File: src/rtl/fma_stream_ctrl.sv
// Valid/ready wrapper around a fixed-latency, stall-free FMA pipeline.
// Credits cover in-flight ops plus unread results so a stalled consumer never drops a result.
module fma_stream_ctrl #(
  parameter int LAT   = 5,
  parameter int DEPTH = 8,
  parameter int AW    = 3
) (
  input  logic        clk,
  input  logic        rst,
  input  logic        in_valid,
  output logic        in_ready,
  input  logic [31:0] in_a,
  input  logic [31:0] in_b,
  input  logic [31:0] in_c,
  output logic [31:0] fma_a,
  output logic [31:0] fma_b,
  output logic [31:0] fma_c,
  input  logic [31:0] fma_d,
  output logic        out_valid,
  input  logic        out_ready,
  output logic [31:0] out_d,
  output logic        busy
);
  localparam logic [AW+1:0] DEPTH_W = (AW+2)'(DEPTH);
  localparam logic [AW-1:0] PTR_ONE = 1;
  localparam logic [AW:0]   CNT_ONE = 1;

  logic [LAT-1:0] vld_sr_q, vld_sr_d;
  logic [AW:0]    inflight_q, inflight_d;
  logic [AW:0]    count_q, count_d;
  logic [AW-1:0]  wr_ptr_q, wr_ptr_d;
  logic [AW-1:0]  rd_ptr_q, rd_ptr_d;
  logic [31:0]    mem_q [DEPTH];
  logic [AW+1:0]  occ;
  logic           issue, cap, pop;

  always_comb begin
    // Credit decision uses registered occupancy only, so in_ready never depends on in_valid/out_ready
    occ       = {1'b0, inflight_q} + {1'b0, count_q};
    in_ready  = occ < DEPTH_W;
    out_valid = count_q != '0;
    busy      = (inflight_q != '0) | (count_q != '0);
    out_d     = mem_q[rd_ptr_q];
    issue     = in_valid & in_ready;
    cap       = vld_sr_q[LAT-1];
    pop       = out_valid & out_ready;
    fma_a     = issue ? in_a : 32'h0;
    fma_b     = issue ? in_b : 32'h0;
    fma_c     = issue ? in_c : 32'h0;

    vld_sr_d  = {vld_sr_q[LAT-2:0], issue};

    inflight_d = inflight_q;
    if (issue && !cap)      inflight_d = inflight_q + CNT_ONE;
    else if (cap && !issue) inflight_d = inflight_q - CNT_ONE;

    count_d = count_q;
    if (cap && !pop)      count_d = count_q + CNT_ONE;
    else if (pop && !cap) count_d = count_q - CNT_ONE;

    wr_ptr_d = cap ? wr_ptr_q + PTR_ONE : wr_ptr_q;
    rd_ptr_d = pop ? rd_ptr_q + PTR_ONE : rd_ptr_q;
  end

  always_ff @(posedge clk) begin
    if (rst) begin
      vld_sr_q   <= '0;
      inflight_q <= '0;
      count_q    <= '0;
      wr_ptr_q   <= '0;
      rd_ptr_q   <= '0;
    end else begin
      vld_sr_q   <= vld_sr_d;
      inflight_q <= inflight_d;
      count_q    <= count_d;
      wr_ptr_q   <= wr_ptr_d;
      rd_ptr_q   <= rd_ptr_d;
    end
  end

  // Storage needs no reset: count_q gates visibility of every entry
  always_ff @(posedge clk) begin
    if (!rst && cap) mem_q[wr_ptr_q] <= fma_d;
  end

  a_no_overflow: assert property (@(posedge clk) disable iff (rst) occ <= DEPTH_W);

endmodule
File: config.mk
export PLATFORM = ihp-sg13g2
export DESIGN_NAME = fma_stream_ctrl
export DESIGN_NICKNAME = d
export VERILOG_FILES = /design/src/rtl/fma_stream_ctrl.sv
export SDC_FILE = /design/constraint.sdc
export NUM_CORES = 1
export LEC_CHECK = 0
export BUFFER_PORTS_ARGS = -buffer_cell sg13g2_buf_2
export CAP_MARGIN = 20
export CORE_ASPECT_RATIO = 0.5
export CORE_MARGIN = 24
export CORE_UTILIZATION = 60
export DETAILED_ROUTE_END_ITERATION = 10
export PLACE_DENSITY = 0.87
export SYNTH_ARGS = -nofsm -noshare
export SYNTH_HDL_FRONTEND = slang
export SYNTH_SLANG_ARGS = --single-unit
File: constraint.sdc
create_clock -name clk -period 2.6 [get_ports clk]
set_input_delay 0.39 -clock clk [delete_from_list [all_inputs] [get_ports clk]]
set_output_delay 0.39 -clock clk [all_outputs]
set_load 0.01 [all_outputs]
# Word level (Yosys, flattened, before mapping)
# Memories as Yosys holds them, arrays and structs flattened. A register that Yosys moved wholly into a read port is not among the register bits.
# Cells that the tools add are included.
[word_totals]
regBits = 19
mem_bits_rw = 256
inputBits = 132
output_inout_bits = 131
memories = 1
[op_classes]
addsub = 7
n_lt_le_gt_ge = 1
muxes = 11
bitwise_logic = 3
n_reduce_logical = 13
[mem_list]
columns = ["memory", "depth", "word_bits", "rd", "rd_ports_with_merged_regs", "wr", "line_no", "source"]
rows = [
  ["mem_q", 8, 32, 1, 1, 1, "33", "logic [31:0] mem_q [DEPTH];"],
]
[ops]
columns = ["cell", "count"]
rows = [
  ["32-bit 2-to-1 mux", 3],
  ["4-bit 2-to-1 mux", 4],
  ["4-bit by 1-bit adder with 4-bit output (second input constant)", 2],
  ["4-bit nonzero test", 2],
  ["4-bit by 1-bit subtractor with 4-bit output (second input constant)", 2],
  ["3-bit by 1-bit adder with 3-bit output (second input constant)", 2],
  ["3-bit 2-to-1 mux", 2],
  ["4-bit by 4-bit adder with 5-bit output", 1],
  ["1-bit logical AND", 5],
  ["5-bit by 4-bit < comparator with 1-bit output (second input constant)", 1],
  ["1-bit zero test", 4],
  ["2-bit nonzero test", 2],
  ["1-bit AND", 2],
  ["1-bit 2-to-1 mux", 2],
  ["1-bit bitwise OR", 1],
]

# Longest topological paths before layout
# Gate-level depths: netlist of run 1.
[logic_depth]
word_depth = 7
ltp_mapped = 8
ltp_nobuf = 5

# Worst setup path after synthesis of run 1
# No wires, ideal clock.
[synth_path]
path_kind = "input to output"
start = "input in_valid"
end = "output fma_c[10]"
arrival_time_ns = 0.955
t_required_ns = 2.210
setup_slack_ns = 1.255
cell_stages = 6
path_buffers = 3
cell_sequence = "nand3_1 > nor2_1 > buf_4 > buf_8 > buf_4 > and2_1"
[synth_between]
elab_chain_len = 2
[synth_rtl]
columns = ["item", "line_no", "source"]
rows = [
  ["start, declared", "10", "input logic in_valid,"],
  ["1-bit AND", "44", "issue = in_valid & in_ready;"],
  ["32-bit 2-to-1 mux", "49", "fma_c = issue ? in_c : 32'h0;"],
  ["end, declared", "17", "output logic [31:0] fma_c,"],
]
# Every way passes these cells.

# Worst setup path in the final report of run 1
[layout_path]
start = "register count_q[3]"
end = "output fma_c[1]"
[layout_between]
elab_chain_len = 4
[layout_rtl]
columns = ["item", "line_no", "source"]
rows = [
  ["start, declared", "30", "logic [AW:0] count_q, count_d;"],
  ["start signal, assigned", "75", "count_q <= count_d;"],
  ["4-bit by 4-bit adder with 5-bit output", "39", "occ = {1'b0, inflight_q} + {1'b0, count_q};"],
  ["5-bit by 4-bit < comparator with 1-bit output", "40", "in_ready = occ < DEPTH_W;"],
  ["1-bit AND", "44", ""],
  ["32-bit 2-to-1 mux", "49", ""],
]
# Every way passes these cells.

==> flow_summary.json, run 1 <==
{
  "p_clk_frac": 0.366,
  "endpoint_kind": "output port",
  "cp_slowest_cell": "nor2_1",
  "reg2regPathDepth": 4,
  "drc": 0,
  "grt.overflow.total": 0,
  "postCtsSetupRepairBufs": 0,
  "status": "complete, no violations",
  "grt_use_total": 0.102,
  "dpl_cell_area_um2": 28200,
  "cts_resized": 0,
  "clk_pin_slew_ns": 0.02,
  "power_density_nw_per_um2": 363,
  "fin_skew_ns": 0.00543,
  "p_switching_mw": 1.84,
  "crit_path_start_kind": "flop",
  "nets": 1631,
  "syn_to_final_growth_pct": 25.5,
  "drv_fanout": 0,
  "place_congestion": 0.687,
  "design.core.area_um2": 38700,
  "rsz0062_at_grt": "no",
  "syn_area_um2": 24300,
  "synth-seq-cells": 278,
  "slew_headroom": 0.752,
  "yosysMostFrequentCell": "mux2_1",
  "clock-sinks": 278,
  "drv_cap": 0,
  "route.antenna.remaining_nets": 0,
  "clk_latency_ns": 0.26,
  "dieArea_um2": 63200,
  "fin_cells": 1503,
  "layout_min_cycle_time_ns": 2.10,
  "path_common_cell": "buf_1",
  "worstPathRequired_ns": 2.21,
  "yosysTopAreaCell": "dfrbpq_1",
  "fp.dieW_um": 332,
  "vias": 8667,
  "timing_hold_violations_final": 0,
  "via_per_inst": 5.77,
  "dominantRegCellSynth": "dfrbpq_1",
  "fmax_mhz": 476,
  "placed_cells": 1453,
  "cts_tree": "done",
  "pwr-share-seq": 0.543,
  "final_area_um2": 30500,
  "p_total_mw": 11.0,
  "cts_root_buf": "buf_16",
  "postSynthAreaPerCell_um2": 26.1,
  "finalCritPeriodShare": 0.808,
  "drt_first_pass_iters": 4,
  "grt_pass1_vias": 9632,
  "holdPathStages": 1,
  "wl_per_cell_um": 33.5,
  "io_buffers": 262,
  "fill_cells": 1300,
  "grt_max_degree": 9,
  "start_util": 0.627,
  "h-tree-depth": 3,
  "worstPathMaxFanout": 8,
  "synth_cell_types": 31,
  "ys_top_cells_by_count": "mux2_1, dfrbpq_1, and2_1",
  "fp.dieH_um": 190,
  "power_frac_comb": 0.091,
  "fin_tns_setup_ns": 0,
  "grt_pass1_wl_um": 75300,
  "drt-initial-drc-count": 573,
  "intPower_mw": 9.20,
  "drt-total-wl_um": 50400,
  "cpPeakStageDelay_ns": 0.24,
  "leakage_nw": 770,
  "path_class": "reg2out",
  "synth_cells": 931,
  "synthTopCellsByArea": "dfrbpq_1, mux2_1, mux4_1",
  "rows": 36,
  "ys_seq_area_frac": 0.561,
  "hp-class": "reg2reg",
  "antenna_found_initial": 0,
  "critPathArrivalTime_ns": 1.71,
  "crit_chain": "nor2_1 > nand3_1 > nor2_1 > buf_1 > buf_1 > buf_1 > and2_1 > buf_2",
  "hold_buffers": 0,
  "slew_violations": 0,
  "n_tap_cell": 0,
  "layout-drive-gt1-share": 0.222,
  "irDropWorstVdd_mv": 2.31,
  "pin_count": 263,
  "tightest_slew_ns": 0.621,
  "swShare": 0.167,
  "setup_viol": 0,
  "diodes": 0,
  "final_core_util": 0.788,
  "synth_top_area_frac": 0.561,
  "numCtsBuffers": 44,
  "clockBufferDepth": 3,
  "yosysWarnings": 1,
  "hpwl_um": 38000
}
flip-flops by register name, summed over array words and instances (netlist names), named ones only:
name and count:
vld_sr_q 5, mem_q 256, wr_ptr_q 3, count_q 4
inflight_q 4, rd_ptr_q 3
cell usage in the layout, fill, tap and decap left out, types with 2 or more instances in the layout:
cell / Yosys / routed
buf_4: 8 / 2
nand2_1: 12 / 12
a21oi_1: 4 / 4
buf_16: 0 / 49
nand4_1: 2 / 2
nand3_1: 7 / 7
mux4_1: 64 / 64
nor2b_1: 7 / 7
xor2_1: 4 / 4
buf_1: 51 / 72
nor3_1: 8 / 8
nor2_1: 23 / 23
inv_2: 1 / 2
tiehi: 1 / 278
nor4_2: 2 / 2
dfrbpq_1: 278 / 278
mux2_1: 289 / 289
o21ai_1: 3 / 3
a22oi_1: 3 / 3
nor3_2: 3 / 3
nand2b_1: 2 / 2
and2_1: 97 / 97
inv_1: 3 / 3
buf_2: 29 / 273
xnor2_1: 8 / 8
nand3b_1: 2 / 2
per-layer routing:
layer   wire length [um]  track usage
Metal2             28400        0.264
Metal3             21200        0.155
Metal4               862     0.000814
Metal5                 6            0
worst paths after layout:
| kind | start | slack, ns | end |
|---|---|---|---|
| max | count_q[3] | 0.50 | fma_c[1] |
| min reg2reg | vld_sr_q[1] | 0.26 | vld_sr_q[2] |
| min | vld_sr_q[1] | 0.26 | vld_sr_q[2] |
| max reg2reg | vld_sr_q[4] | 0.94 | mem_q[5][10] |
power by group through the flow:
stage               clock network [mW]  logic (mW)  registers [mW]
floorplan                            0       0.692            6.00
global placement                     0       0.969            6.04
detailed placement                   0       0.989            6.05
CTS                               4.05        1.00            6.00
global route                      4.21        1.08            6.01
finish                            4.04        1.00            6.00
final cells by class:
| cell class | count | area, um2 | share of cell area |
|---|---|---|---|
| sequential | 278 | 13600 | 0.447 |
| multi-input combinational | 545 | 9510 | 0.312 |
| timing repair buffer | 348 | 3050 | 0.100 |
| clock buffer | 49 | 2220 | 0.0730 |
| tie | 278 | 2020 | 0.0663 |
| inverter | 4 | 23.6 | 0.000775 |
| clock inverter | 1 | 7.26 | 0.000238 |
logic make-up after synthesis:
group                     after synthesis  share of synthesized area
buffers and inverters                 107                     0.0464
muxes                                 353                      0.317
and+or+nand+nor                       169                     0.0637
DFF                                   278                      0.561
AOI/OAI and AO/OA                      11                    0.00448
other                                   1                   0.000299
xor gates and xnor gates               12                    0.00718
metrics by stage:
stage / hold WS, ns / setup slack (ns)
finish: 0.259 / 0.498
global route: 0.270 / 0.251
global placement: 0.251 / 0.776
detailed placement: 0.254 / 0.693
floorplan: 0.246 / 1.26
CTS: 0.262 / 0.496
worst max-delay path: cells and delay by family (launching register included):
kind / cells / cell delay (ns)
flip-flops: 1 / 0.20
buffers and inverters: 4 / 0.60
AND/OR/NAND/NOR: 4 / 0.64
(Power assumes the default switching activity.)
==> run 2, diff against run 1 <==
--- a/config.mk
+++ b/config.mk
@@ -9,9 +9,9 @@
 export CAP_MARGIN = 20
 export CORE_ASPECT_RATIO = 0.5
 export CORE_MARGIN = 24
-export CORE_UTILIZATION = 60
+export CORE_UTILIZATION = 56
 export DETAILED_ROUTE_END_ITERATION = 10
-export PLACE_DENSITY = 0.87
+export PLACE_DENSITY = 0.82
 export SYNTH_ARGS = -nofsm -noshare
 export SYNTH_HDL_FRONTEND = slang
 export SYNTH_SLANG_ARGS = --single-unit
==> constraint.sdc (replaced) <==
create_clock -name clk -period 2.1 [get_ports clk]
set_input_delay 0.315 -clock clk [delete_from_list [all_inputs] [get_ports clk]]
set_output_delay 0.315 -clock clk [all_outputs]
set_load 0.01 [all_outputs]
==> flow_summary.json, run 2 (synthesis gave the netlist of run 1 again) <==
{
  "clockBufferDepth": 3,
  "crit_chain": "nor2_1 > nand3_1 > nor2_2 > buf_1 > buf_1 > and2_1 > buf_2",
  "hpwl_um": 39200,
  "grt.overflow.total": 0,
  "clock-sinks": 278,
  "timing_hold_violations_final": 0,
  "cp_slowest_cell": "dfrbpq_1",
  "placed_cells": 1462,
  "worstPathRequired_ns": 1.78,
  "irDropWorstVdd_mv": 5.32,
  "critPathArrivalTime_ns": 1.56,
  "rows": 38,
  "io_buffers": 262,
  "worstPathMaxFanout": 8,
  "slew_violations": 0,
  "path_class": "reg2out",
  "fin_tns_setup_ns": 0,
  "largest_register_ffs": 256,
  "cts_root_buf": "buf_16",
  "fp.dieW_um": 342,
  "layout_min_cycle_time_ns": 1.87,
  "reg.largest.list": "mem_q: 256 flops, vld_sr_q: 5 flops",
  "drt-total-wl_um": 50600,
  "drt_first_pass_iters": 5,
  "diodes": 0,
  "power_density_nw_per_um2": 448,
  "postCtsSetupRepairBufs": 0,
  "vias": 8602,
  "p_total_mw": 13.7,
  "grt_max_degree": 9,
  "design.core.area_um2": 42300,
  "fp.dieH_um": 195,
  "drt-initial-drc-count": 386,
  "pin_count": 263,
  "fin_cells": 1512,
  "wl_per_cell_um": 33.5,
  "setup_viol": 0,
  "regMostFlops": "mem_q",
  "drc": 0,
  "cp_num_buf_inv": 3,
  "hp-class": "in2reg",
  "antenna_found_initial": 0,
  "clk_latency_ns": 0.26,
  "leakage_nw": 976,
  "whs_ns": 0.240,
  "clk_pin_slew_ns": 0.02,
  "path_common_cell": "buf_1",
  "hold_buffers": 0,
  "via_per_inst": 5.69,
  "fmax_mhz": 534,
  "fin_skew_ns": 0.00422,
  "layout-drive-gt1-share": 0.220,
  "layout_common_cells": "mux2_1, dfrbpq_1, tiehi",
  "place_congestion": 0.660,
  "syn_to_final_growth_pct": 25.7,
  "cpPeakStageDelay_ns": 0.20,
  "start_util": 0.574,
  "reg2reg_slack_ns": 0.48,
  "nets": 1640,
  "grt_pass1_vias": 9583,
  "crit_family": "simple AND/OR/NAND/NOR gates",
  "status": "complete, no violations",
  "rsz0062_at_grt": "no",
  "slew_headroom": 0.764,
  "tightest_slew_ns": 0.591,
  "crit_path_start_kind": "flop",
  "grt_pass1_wl_um": 75400,
  "h-tree-depth": 3,
  "grt_use_total": 0.0968,
  "drv_fanout": 0,
  "numCtsBuffers": 44,
  "n_tap_cell": 0,
  "finalCritPeriodShare": 0.892,
  "drv_cap": 0,
  "mostFrequentLayoutCell": "mux2_1",
  "dieArea_um2": 66800,
  "endpoint_kind": "output port",
  "cts_tree": "done",
  "cts_resized": 0,
  "route.antenna.remaining_nets": 0
}
[run 2: final timing paths]
kind,from,endpoint,cells after the start
worst min register to register,vld_sr_q[0],vld_sr_q[1],1
worst max-delay path,count_q[3],fma_b[20],7
worst max register to register,wr_ptr_q[1],mem_q[4][26],4
worst min-delay path,rst,inflight_q[3],2
[run 2: layout make-up]
class,count,area [um2]
tie cells,278,2020
clock inverters,1,7.26
clock buffers,49,2220
repair buffers,357,3100
fillers,1653,11800
multi-input cells,545,9510
flip-flops and latches,278,13600
inverters,4,23.6
[run 2: power by group]
part / total [mW] / switching (mW) / internal [mW]
sequential: 7.43 / 0.0771 / 7.35
clock: 4.99 / 1.60 / 3.39
combinational: 1.25 / 0.597 / 0.656
[run 2: through the flow]
step                      worst slack [ns]  utilization  instance area [um2]
after floorplan                      0.837            -                26300
after global placement               0.404        0.669                28300
after detailed placement             0.342        0.669                28300
after CTS                            0.126        0.722                30500
after global routing                0.0842        0.722                30500
final                                0.227        0.722                30500
[run 2: layer usage]
| layer | up-vias | routed length (um) | GRT usage |
|---|---|---|---|
| Metal2 | 3981 | 28400 | 0.245 |
| Metal1 | 4463 | - | - |
| Metal3 | 156 | 20800 | 0.147 |
| Metal4 | 2 | 1340 | 0.00417 |
| Metal5 | - | 56 | 0.000408 |
